File: config.mk
export PLATFORM = ihp-sg13g2
export DESIGN_NAME = standby_rx_packer
export DESIGN_NICKNAME = d
export VERILOG_FILES = /design/src/rtl/standby_rx_packer.sv
export SDC_FILE = /design/constraint.sdc
export NUM_CORES = 1
export LEC_CHECK = 0
export ABC_CLOCK_PERIOD_IN_PS = 3900
export BUFFER_PORTS_ARGS = -buffer_cell sg13g2_buf_4
export CORE_AREA = 22 22 122 125
export CTS_CLUSTER_DIAMETER = 50
export DETAILED_ROUTE_END_ITERATION = 16
export DIE_AREA = 0 0 144 147
export HOLD_SLACK_MARGIN = 0.02
export PLACE_DENSITY = 0.89
export SLEW_MARGIN = 20
export SYNTH_ARGS = -nofsm -noshare
export SYNTH_HDL_FRONTEND = slang
export SYNTH_SLANG_ARGS = --single-unit
File: constraint.sdc
create_clock -name clk_i -period 3.9 [get_ports clk_i]
set_input_delay 0 -clock clk_i [delete_from_list [all_inputs] [get_ports clk_i]]
set_output_delay 0 -clock clk_i [all_outputs]
set_load 0.005 [all_outputs]
File: src/rtl/standby_rx_packer.sv
// RX datapath for the I3C standby controller: packs received bytes little-endian into
// queue words and emits one RX descriptor per transfer (count, type, status).
module standby_rx_packer #(
  parameter int unsigned DataWidth = 32,
  parameter int unsigned DescWidth = 32,
  parameter int unsigned MaxLen    = 4095
) (
  input  logic                 clk_i,
  input  logic                 rst_i,
  input  logic                 enable_i,
  input  logic                 transfer_start_i,
  input  logic                 transfer_stop_i,
  input  logic [1:0]           transfer_type_i,
  input  logic                 rx_byte_valid_i,
  input  logic [7:0]           rx_byte_i,
  output logic                 rx_byte_ready_o,
  output logic                 rx_queue_wvalid_o,
  input  logic                 rx_queue_wready_i,
  output logic [DataWidth-1:0] rx_queue_wdata_o,
  output logic                 rx_desc_queue_wvalid_o,
  input  logic                 rx_desc_queue_wready_i,
  output logic [DescWidth-1:0] rx_desc_queue_wdata_o,
  output logic                 overflow_o,
  output logic                 busy_o
);

  localparam int unsigned Lanes = DataWidth / 8;
  localparam int unsigned LaneW = (Lanes > 1) ? $clog2(Lanes) : 1;
  localparam logic [LaneW-1:0] LastLane = LaneW'(Lanes - 1);
  localparam logic [15:0] MaxCount = 16'(MaxLen);

  typedef enum logic [2:0] {
    StIdle,
    StRecv,
    StDrain,
    StFlush,
    StDesc
  } state_e;

  state_e               state_q, state_d;
  logic [15:0]          count_q, count_d;
  logic [LaneW-1:0]     lane_q, lane_d;
  logic [DataWidth-1:0] word_q, word_d;
  logic [1:0]           type_q, type_d;
  logic                 err_q, err_d;
  // end_q: an end event is latched; rs_q: that end was a repeated START
  logic                 end_q, end_d;
  logic                 rs_q, rs_d;
  logic                 word_full;
  logic                 end_evt;

  always_ff @(posedge clk_i or posedge rst_i) begin
    if (rst_i) begin
      state_q <= StIdle;
      count_q <= '0;
      lane_q  <= '0;
      word_q  <= '0;
      type_q  <= '0;
      err_q   <= 1'b0;
      end_q   <= 1'b0;
      rs_q    <= 1'b0;
    end else begin
      state_q <= state_d;
      count_q <= count_d;
      lane_q  <= lane_d;
      word_q  <= word_d;
      type_q  <= type_d;
      err_q   <= err_d;
      end_q   <= end_d;
      rs_q    <= rs_d;
    end
  end

  always_comb begin
    state_d   = state_q;
    count_d   = count_q;
    lane_d    = lane_q;
    word_d    = word_q;
    type_d    = type_q;
    err_d     = err_q;
    end_d     = end_q;
    rs_d      = rs_q;
    word_full = 1'b0;
    end_evt   = transfer_start_i | transfer_stop_i;

    rx_byte_ready_o        = 1'b0;
    rx_queue_wvalid_o      = 1'b0;
    rx_desc_queue_wvalid_o = 1'b0;
    overflow_o             = 1'b0;

    unique case (state_q)
      StIdle: begin
        if (transfer_start_i) begin
          state_d = StRecv;
          count_d = '0;
          lane_d  = '0;
          word_d  = '0;
          err_d   = 1'b0;
          end_d   = 1'b0;
          rs_d    = 1'b0;
        end
      end

      StRecv: begin
        rx_byte_ready_o = 1'b1;
        if (rx_byte_valid_i) begin
          type_d = transfer_type_i;
          if (count_q == MaxCount) begin
            // Byte is consumed but dropped; only the first drop pulses overflow.
            err_d      = 1'b1;
            overflow_o = ~err_q;
          end else begin
            for (int unsigned i = 0; i < Lanes; i++) begin
              if (lane_q == LaneW'(i)) begin
                word_d[8*i +: 8] = rx_byte_i;
              end
            end
            count_d = count_q + 16'd1;
            if (lane_q == LastLane) begin
              lane_d    = '0;
              word_full = 1'b1;
            end else begin
              lane_d = lane_q + LaneW'(1);
            end
          end
        end
        if (end_evt) begin
          end_d = 1'b1;
          rs_d  = transfer_start_i;
        end
        if (word_full) begin
          state_d = StDrain;
        end else if (end_evt) begin
          state_d = (lane_d != '0) ? StFlush : StDesc;
        end
      end

      StDrain: begin
        rx_queue_wvalid_o = 1'b1;
        if (transfer_start_i) begin
          end_d = 1'b1;
          rs_d  = 1'b1;
        end else if (transfer_stop_i && !end_q) begin
          end_d = 1'b1;
          rs_d  = 1'b0;
        end
        if (rx_queue_wready_i) begin
          word_d  = '0;
          state_d = end_d ? StDesc : StRecv;
        end
      end

      StFlush: begin
        rx_queue_wvalid_o = 1'b1;
        if (transfer_start_i) begin
          rs_d = 1'b1;
        end
        if (rx_queue_wready_i) begin
          word_d  = '0;
          lane_d  = '0;
          state_d = StDesc;
        end
      end

      StDesc: begin
        if (count_q == '0) begin
          // Address-only or aborted transfer: nothing to report.
          state_d = StIdle;
          end_d   = 1'b0;
          rs_d    = 1'b0;
        end else begin
          rx_desc_queue_wvalid_o = 1'b1;
          if (transfer_start_i) begin
            rs_d = 1'b1;
          end
          if (rx_desc_queue_wready_i) begin
            state_d = rs_d ? StRecv : StIdle;
            count_d = '0;
            lane_d  = '0;
            err_d   = 1'b0;
            end_d   = 1'b0;
            rs_d    = 1'b0;
          end
        end
      end

      default: state_d = StIdle;
    endcase

    if (!enable_i) begin
      state_d                = StIdle;
      count_d                = '0;
      lane_d                 = '0;
      word_d                 = '0;
      err_d                  = 1'b0;
      end_d                  = 1'b0;
      rs_d                   = 1'b0;
      rx_byte_ready_o        = 1'b0;
      rx_queue_wvalid_o      = 1'b0;
      rx_desc_queue_wvalid_o = 1'b0;
      overflow_o             = 1'b0;
    end
  end

  always_comb begin
    rx_desc_queue_wdata_o        = '0;
    rx_desc_queue_wdata_o[15:0]  = count_q;
    rx_desc_queue_wdata_o[17:16] = type_q;
    rx_desc_queue_wdata_o[31:28] = err_q ? 4'd1 : 4'd0;
  end

  assign rx_queue_wdata_o = word_q;
  assign busy_o           = (state_q != StIdle);

endmodule

==> key figures, run 1 <==
Min path
  – Hold crit path type: input pin to flip-flop
  – Hold Startpoint: rx_byte_valid_i

Timing
  – RSZ-0062 raised after global routing: no
  – Fin. max-slew vios: 0
  – Worst Max-Slew Pin Slew: 0.2934 ns
  – Clk_skew: 0.006308 ns
  – Fmax achieved: 585.9 MHz
  – Max transition margin: 88.30%
  – Final worst-path cycle share: roughly 44%
  – Setup_tns: 0 ns
  – Max-fanout violation count: 1
  – Endpoints failing setup: 0
  – Min Tclk post-route: around 1.7 ns
  – Hold Vio Cnt, Final: 0

Final layout
  – Layout cell share with drive strength beyond 1: about a quarter
  – Most frequent cells in the layout: buf_4, dfrbpq_1, mux2_1
  – # fillers: ~450
  – Area growth, synth to finish: 31.81%
  – Register Area: between 2000 and 3000 um^2
  – Fin util: 70.32%
  – Commonest non-fill, non-tap cell in the layout: buf_4
  – # nets final: 430
  – N_diodes: 0
  – Footprint of the multi-input gates: roughly 2300 um^2

Floorplanning
  – Die X: around 140 um
  – Die Height: roughly 150 um
  – Initial Util: between 50% and 60%
  – Well Taps: 0
  – Row Count: 27
  – Core Box Area: around 10000 um^2
  – Die area: ~21000 um^2
  – I/O Pins: 87

Routing
  – Via density: roughly 6
  – Routed length on Metal4: between 200 and 300 um
  – Vias: about 2500
  – WL Metal2: 6607 um
  – 1st-pass router iterations: 4
  – DR WL/cell: approximately 29 um
  – Drc violations: 0
  – 1st-iter DRT viols: ~170
  – DRT antenna net count: 0
  – Metal3 routed WL: between 5000 and 6000 um
  – Routed WL: roughly 12000 um

Worst setup path
  – Crit Reg-Reg Endpoint: count_q[8]
  – Worst R2R Path Depth: 8
  – Reg-to-Reg Start: state_q[0]
  – Crit path capture: count_q[8]
  – CP Data Required Time: slightly above 4 ns
  – Startpoint Class: flip-flop
  – Kind of critical path: flip-flop to flip-flop
  – Peak fanout along the critical path: 8
  – FF-to-FF setup slack: roughly 2.2 ns
  – Worst Setup SP: state_q[0]
  – Worst path arrival time: 1.91 ns
  – Crit path capture type: flip-flop

Power and ir drop
  – Gate power share: a little over a quarter
  – Flop pwr share: between 40% and 50%
  – Pleak: around 250 nW
  – Psw: roughly 0.49 mW
  – Maximum VDD drop: a little over 4000 uV
  – Clk pwr share: between 20% and 30%
  – Pwr/cell area: about 290 nW/um^2
  – Cell internal pwr: between 1.5 and 2 mW
  – Sw Share: 23.51%

Global route
  – Congestion Overflow GR: 0
  – First-pass GRT wire length: about 18000 um
  – Vias in the first global route: between 2000 and 3000
  – Initial antenna violation count: 0
  – Overall routing resource usage: between 7 and 8%
  – Largest net degree at the start of global routing: 17

Run status
  – Failing checks: max-fanout violations
  – Status: finished with violations

Job
  – Total of max-cap violations: 0

Clock tree
  – Clk Latency, worst-skew pair: 0.33 ns
  – TritonCTS clock tree: built
  – Post-CTS setup repair buffer count: 0
  – Clk sink count: 58
  – Total CTS buffers: 17
  – CTS clk-pin slew, worst paths: roughly 0.030 ns
  – H-tree Lvls: 4
  – Clock Path Buffers: 2
  – Post_cts resized: 0
  – Root Driver: buf_4

Synth
  – Avg Inst Size Synth: between 15 and 20 um^2
  – Dominant cells by area after synthesis: dfrbpq_1, mux2_1, o21ai_1
  – Post-Syn Instances: slightly below 300
  – Seq/Total Area, Yosys: between 50% and 60%
  – Synth warn: 1
  – Area of the mapped netlist: between 5000 and 6000 um^2
  – FF+latch count, synth: 58
  – Netlist cell types: 30
  – Yosys top cell by area: dfrbpq_1
  – Top cell type's share of synthesized area: between 50% and 60%

Place
  – Gp weighted congestion: 0.5673
  – DP HPWL: ~9300 um
  – Port Buffers: 73
-- area by class of cell --
class | count | share of cell area (%)
sequential | 58 | 39.66
multi-input combinational | 205 | 32.34
timing repair buffer | 107 | 20.01
clock buffer | 17 | 5.470
tie | 13 | 1.317
inverter | 10 | 0.7597
clock inverter | 6 | 0.4558
-- metal layers --
layer / vias to the layer above / track usage (%) / share of wire, %
Metal1: 1285 / - / -
Metal2: 1166 / 21.47 / 55
Metal3: 69 / 11.18 / 43
Metal4: 0 / 0.1110 / 2.3
Metal5: - / 0 / 0
-- registers in the layout, summed over array words and instances, names as in the netlist --
| register | flops |
|---|---|
| state_q | 3 |
| count_q | 16 |
| rx_queue_wdata_o | 32 |
| rs_q | 1 |
| err_q | 1 |
| type_q | 2 |
| end_q | 1 |
| lane_q | 2 |
-- per-stage QoR --
stage / std cells / hold WS, ns / instance area [um^2] / power, mW / setup WS, ns
final: 416 / 0.06539 / 7165 / 2.086 / 2.193
after global routing: 416 / 0.06615 / 7165 / 2.171 / 2.021
after CTS: 416 / 0.04897 / 7165 / 2.099 / 2.163
after detailed placement: 379 / 0.1851 / 6512 / 1.597 / 2.234
after global placement: 379 / 0.1838 / 6512 / 1.575 / 2.295
after floorplan: 310 / 0.07296 / 5523 / 1.374 / 2.618
-- kinds of logic after synthesis --
family / synth area share (%)
xor gates and xnor gates: 3.738
muxes: 12.35
buffers and inverters: 4.973
and+or+nand+nor: 19.79
DFF: 52.27
AOI/OAI and AO/OA: 6.742
other: 0.1335
-- timing repair --
action	CTS	global route
setup endpoints to repair	0	0
hold buffers	14	0
endpoints found under the hold margin	43	0
-- worst max-delay path, cell delays in order, from the launching register on --
cell and delay (ns):
dfrbpq_1 0.18, buf_1 0.16, nor2b_1 0.20, a221oi_1 0.18
a221oi_1 0.25, buf_1 0.24, nand4_1 0.17, xor2_1 0.12
nor2_1 0.08
-- power by group through the flow --
stage	logic [mW]	clock network (mW)	registers [mW]
after CTS	0.571	0.496	1.03
final	0.569	0.487	1.03
after global placement	0.541	0	1.03
after global routing	0.612	0.519	1.04
after floorplan	0.347	0	1.03
after detailed placement	0.558	0	1.04
-- how the worst min path moves through the flow --
| stage | endpoint | depth (start not counted) | slack [ns] |
|---|---|---|---|
| global placement | rs_q | 2 | 0.18 |
| CTS | lane_q[0] | 6 | 0.05 |
| detailed placement | rs_q | 2 | 0.19 |
| floorplan | overflow_o | 2 | 0.07 |
| finish | lane_q[0] | 6 | 0.07 |
| global route | lane_q[0] | 6 | 0.07 |
-- synth_stat cells --
master / n
a221oi_1: 3
inv_1: 10
nor3_1: 6
or4_2: 1
nand2_2: 4
buf_1: 18
a21oi_1: 10
and2_1: 16
xnor2_1: 5
buf_2: 2
buf_4: 3
nand2b_1: 10
nand3_1: 8
mux2_1: 37
nor2b_1: 8
nor2b_2: 1
tielo: 1
a22oi_1: 1
o21ai_1: 23
nor4_1: 4
buf_8: 1
xor2_1: 9
or4_1: 4
nor4_2: 2
a21o_1: 1
nand4_1: 8
dfrbpq_1: 58
nor2_1: 25
nand2_1: 16
and3_1: 3
(Power assumes the default switching activity.)
==> run 2, diff against run 1 <==
Settings changed: ABC_CLOCK_PERIOD_IN_PS 3900 to 1600, CORE_AREA 22 22 122 125 to 22 22 125 128, DIE_AREA 0 0 144 147 to 0 0 147 150, PLACE_DENSITY 0.89 to 0.84.
Clock period 3.9 ns to 1.6 ns, I/O delays scaled along.
==> run 2 against run 1 <==
The run still ends with max-fanout violations unresolved. Sequential cell count unchanged. Largest power group unchanged. Via count fell by 2.5%. Critical endpoint is now overflow_o. Clock power grew 140%. First-iteration DRC count decreased by 46%.
==> key figures, run 2 (synthesis results as in run 1) <==
Run status
  – Status: finished with violations
  – Failing checks: max-fanout violations

Global route
  – First-pass GRT wire length: 18080 um (-0.20%)
  – Congestion Overflow GR: 0 (unchanged)
  – Vias in the first global route: 2632 (+3.6%)
  – Largest net degree at the start of global routing: 17 (unchanged)
  – Overall routing resource usage: 7.482% (-0.35 points)
  – Initial antenna violation count: 0 (unchanged)

Worst setup path
  – Reg-to-Reg Start: count_q[13]
  – Crit path cell chain: or4_1 -> or4_2 -> nor4_1 -> buf_4
  – Worst path arrival time: 1.49 ns (-0.42 ns)
  – Peak fanout along the critical path: 4 (-4)
  – Crit Reg-Reg Endpoint: count_q[11]
  – Startpoint Class: flip-flop
  – Crit path largest cell delay: 0.29 ns (+0.04 ns)
  – Kind of critical path: flip-flop to output port
  – FF-to-FF setup slack: 0.14 ns (-2.05 ns)
  – Crit path capture type: output port
  – Worst R2R Path Depth: 6 (-2)
  – Slowest cell on the critical path: or4_2
  – CP Data Required Time: 1.60 ns (-2.50 ns)

Power and ir drop
  – Pwr/cell area: 704.2 nW/um^2 (+140%)
  – Pleak: 267.8 nW (+7.2%)
  – Maximum VDD drop: 8385 uV (+100%)

Routing
  – Routed length on Metal4: 197 um (-27%)
  – WL Metal2: 6102 um (-7.6%)
  – Via density: 5.822 (-3.9%)
  – 1st-iter DRT viols: 89 (-46%)
  – Vias: 2457 (-2.5%)
  – DRT antenna net count: 0 (unchanged)
  – DR WL/cell: 27.10 um (-6.1%)
  – 1st-pass router iterations: 4 (unchanged)
  – Drc violations: 0 (unchanged)
  – Routed WL: 11440 um (-4.7%)
  – Metal3 routed WL: 5137 um (+0.20%)

Final layout
  – Layout cell share with drive strength beyond 1: 23.22% (-0.33 points)
  – Area growth, synth to finish: 32.61%
  – Most frequent cells in the layout: buf_4, dfrbpq_1, mux2_1
  – N_diodes: 0 (unchanged)
  – Commonest non-fill, non-tap cell in the layout: buf_4
  – # nets final: 436 (+1.4%)
  – Max FFs per register: 32 (unchanged)
  – Finished Layout Cells: 422 (+1.4%)

Timing
  – Final worst-path cycle share: between 90 and 100%
  – Worst Max-Slew Pin Slew: 0.3254 ns (+0.03196 ns)
  – Fmax achieved: between 600 and 700 MHz
  – Max transition margin: 87.02% (-1.3 points)
  – Setup_tns: 0 ns (unchanged)
  – Clk_skew: 0.004040 ns (-0.002268 ns)
  – RSZ-0062 raised after global routing: no
  – Hold Vio Cnt, Final: 0 (unchanged)
  – Endpoints failing setup: 0 (unchanged)
  – Min Tclk post-route: between 1 and 1.5 ns
  – Final WS setup: 0.1090 ns (-2.084 ns)
  – Fin. max-slew vios: 0 (unchanged)
  – Max-fanout violation count: 1 (unchanged)

Floorplanning
  – Die X: 147 um (+2.1%)
  – Initial Util: 51.85% (-1.5 points)
  – Core Box Area: 10480 um^2 (+2.9%)
  – Die Height: 150 um (+2.0%)
  – I/O Pins: 87 (unchanged)
  – Die area: 22050 um^2 (+4.2%)
  – Row Count: 27 (unchanged)
  – Well Taps: 0 (unchanged)

Place
  – Placed cell count: 385 (+1.6%)
  – Port Buffers: 73 (unchanged)
  – Gp weighted congestion: 0.5858 (+3.3%)
  – Pre-CTS setup slack: 0.1479 ns (-2.086 ns)
  – DP HPWL: 9053 um (-2.5%)

Clock tree
  – H-tree Lvls: 4 (unchanged)
  – Total CTS buffers: 17 (unchanged)
  – Root Driver: buf_4
  – TritonCTS clock tree: built
  – Clk sink count: 58 (unchanged)
  – Clock Path Buffers: 2 (unchanged)
  – Clk Latency, worst-skew pair: 0.33 ns (about the same)
  – Post-CTS setup repair buffer count: 0 (unchanged)
  – CTS clk-pin slew, worst paths: 0.03 ns (about the same)

Min path
  – Hold Path Depth: 5 (-1)
  – Hold crit path type: input pin to flip-flop
  – Hold Startpoint: transfer_stop_i
  – Worst Hold Path EP: state_q[2]

Job
  – Total of max-cap violations: 0 (unchanged)
run 2: changes by cell type in the layout (fill, tap and decap cells not counted), sizes merged:
| cell | before | now |
|---|---|---|
| buf | 110 | 116 |
run 2: cell type report:
cell class / count / area [um^2]
Tie cell: 13 / 94.35
Multi-Input combinational cell: 205 / 2317
Clock inverter: 6 / 32.66
Sequential cell: 58 / 2841
Clock buffer: 17 / 391.9
Fill cell: 466 / 3275
Timing Repair Buffer: 113 / 1477
Inverter: 10 / 54.43
run 2: through the flow:
| step | power (mW) | area (um^2) | utilization, % | hold slack (ns) |
|---|---|---|---|---|
| final | 5.076 | 7209 | 68.76 | 0.05484 |
| after global routing | 5.303 | 7209 | 68.76 | 0.05183 |
| after CTS | 5.103 | 7192 | 68.61 | 0.02090 |
| after detailed placement | 3.897 | 6555 | 62.53 | 0.1803 |
| after global placement | 3.856 | 6555 | 62.53 | 0.1844 |
| after floorplan | 3.350 | 5523 | - | 0.07296 |
run 2: repair_timing:
item | 4_1_cts | 5_1_grt
resized for setup | 0 | 0
hold buffers | 13 | 1
endpoints found under the hold margin | 39 | 3
run 2: worst max path at each step:
stage | startpoint | end | cells after the start
6_report | count_q[13] | overflow_o | 4
5_1_grt | count_q[3] | overflow_o | 4
3_3_place_gp | count_q[15] | count_q[6] | 6
2_1_floorplan | count_q[15] | count_q[5] | 7
4_1_cts | count_q[13] | overflow_o | 4
3_5_place_dp | count_q[13] | count_q[11] | 6
run 2: routing by layer:
metal   GRT usage [%]  share of wire, %
Metal5              0                 0
Metal4              0               1.7
Metal3          11.71                45
Metal2          19.18                53
run 2: worst max-delay path: cells and delay by family, from the launching register on:
kind	cells	cell delay, ns
AND/OR/NAND/NOR	3	0.78
flip-flops	1	0.21
buffers and inverters	1	0.17
run 2: power breakdown:
part	switching (mW)	internal, mW
Combinational	0.626	0.758
Clock	0.421	0.762
Sequential	0.131	2.38
Total	1.18	3.90
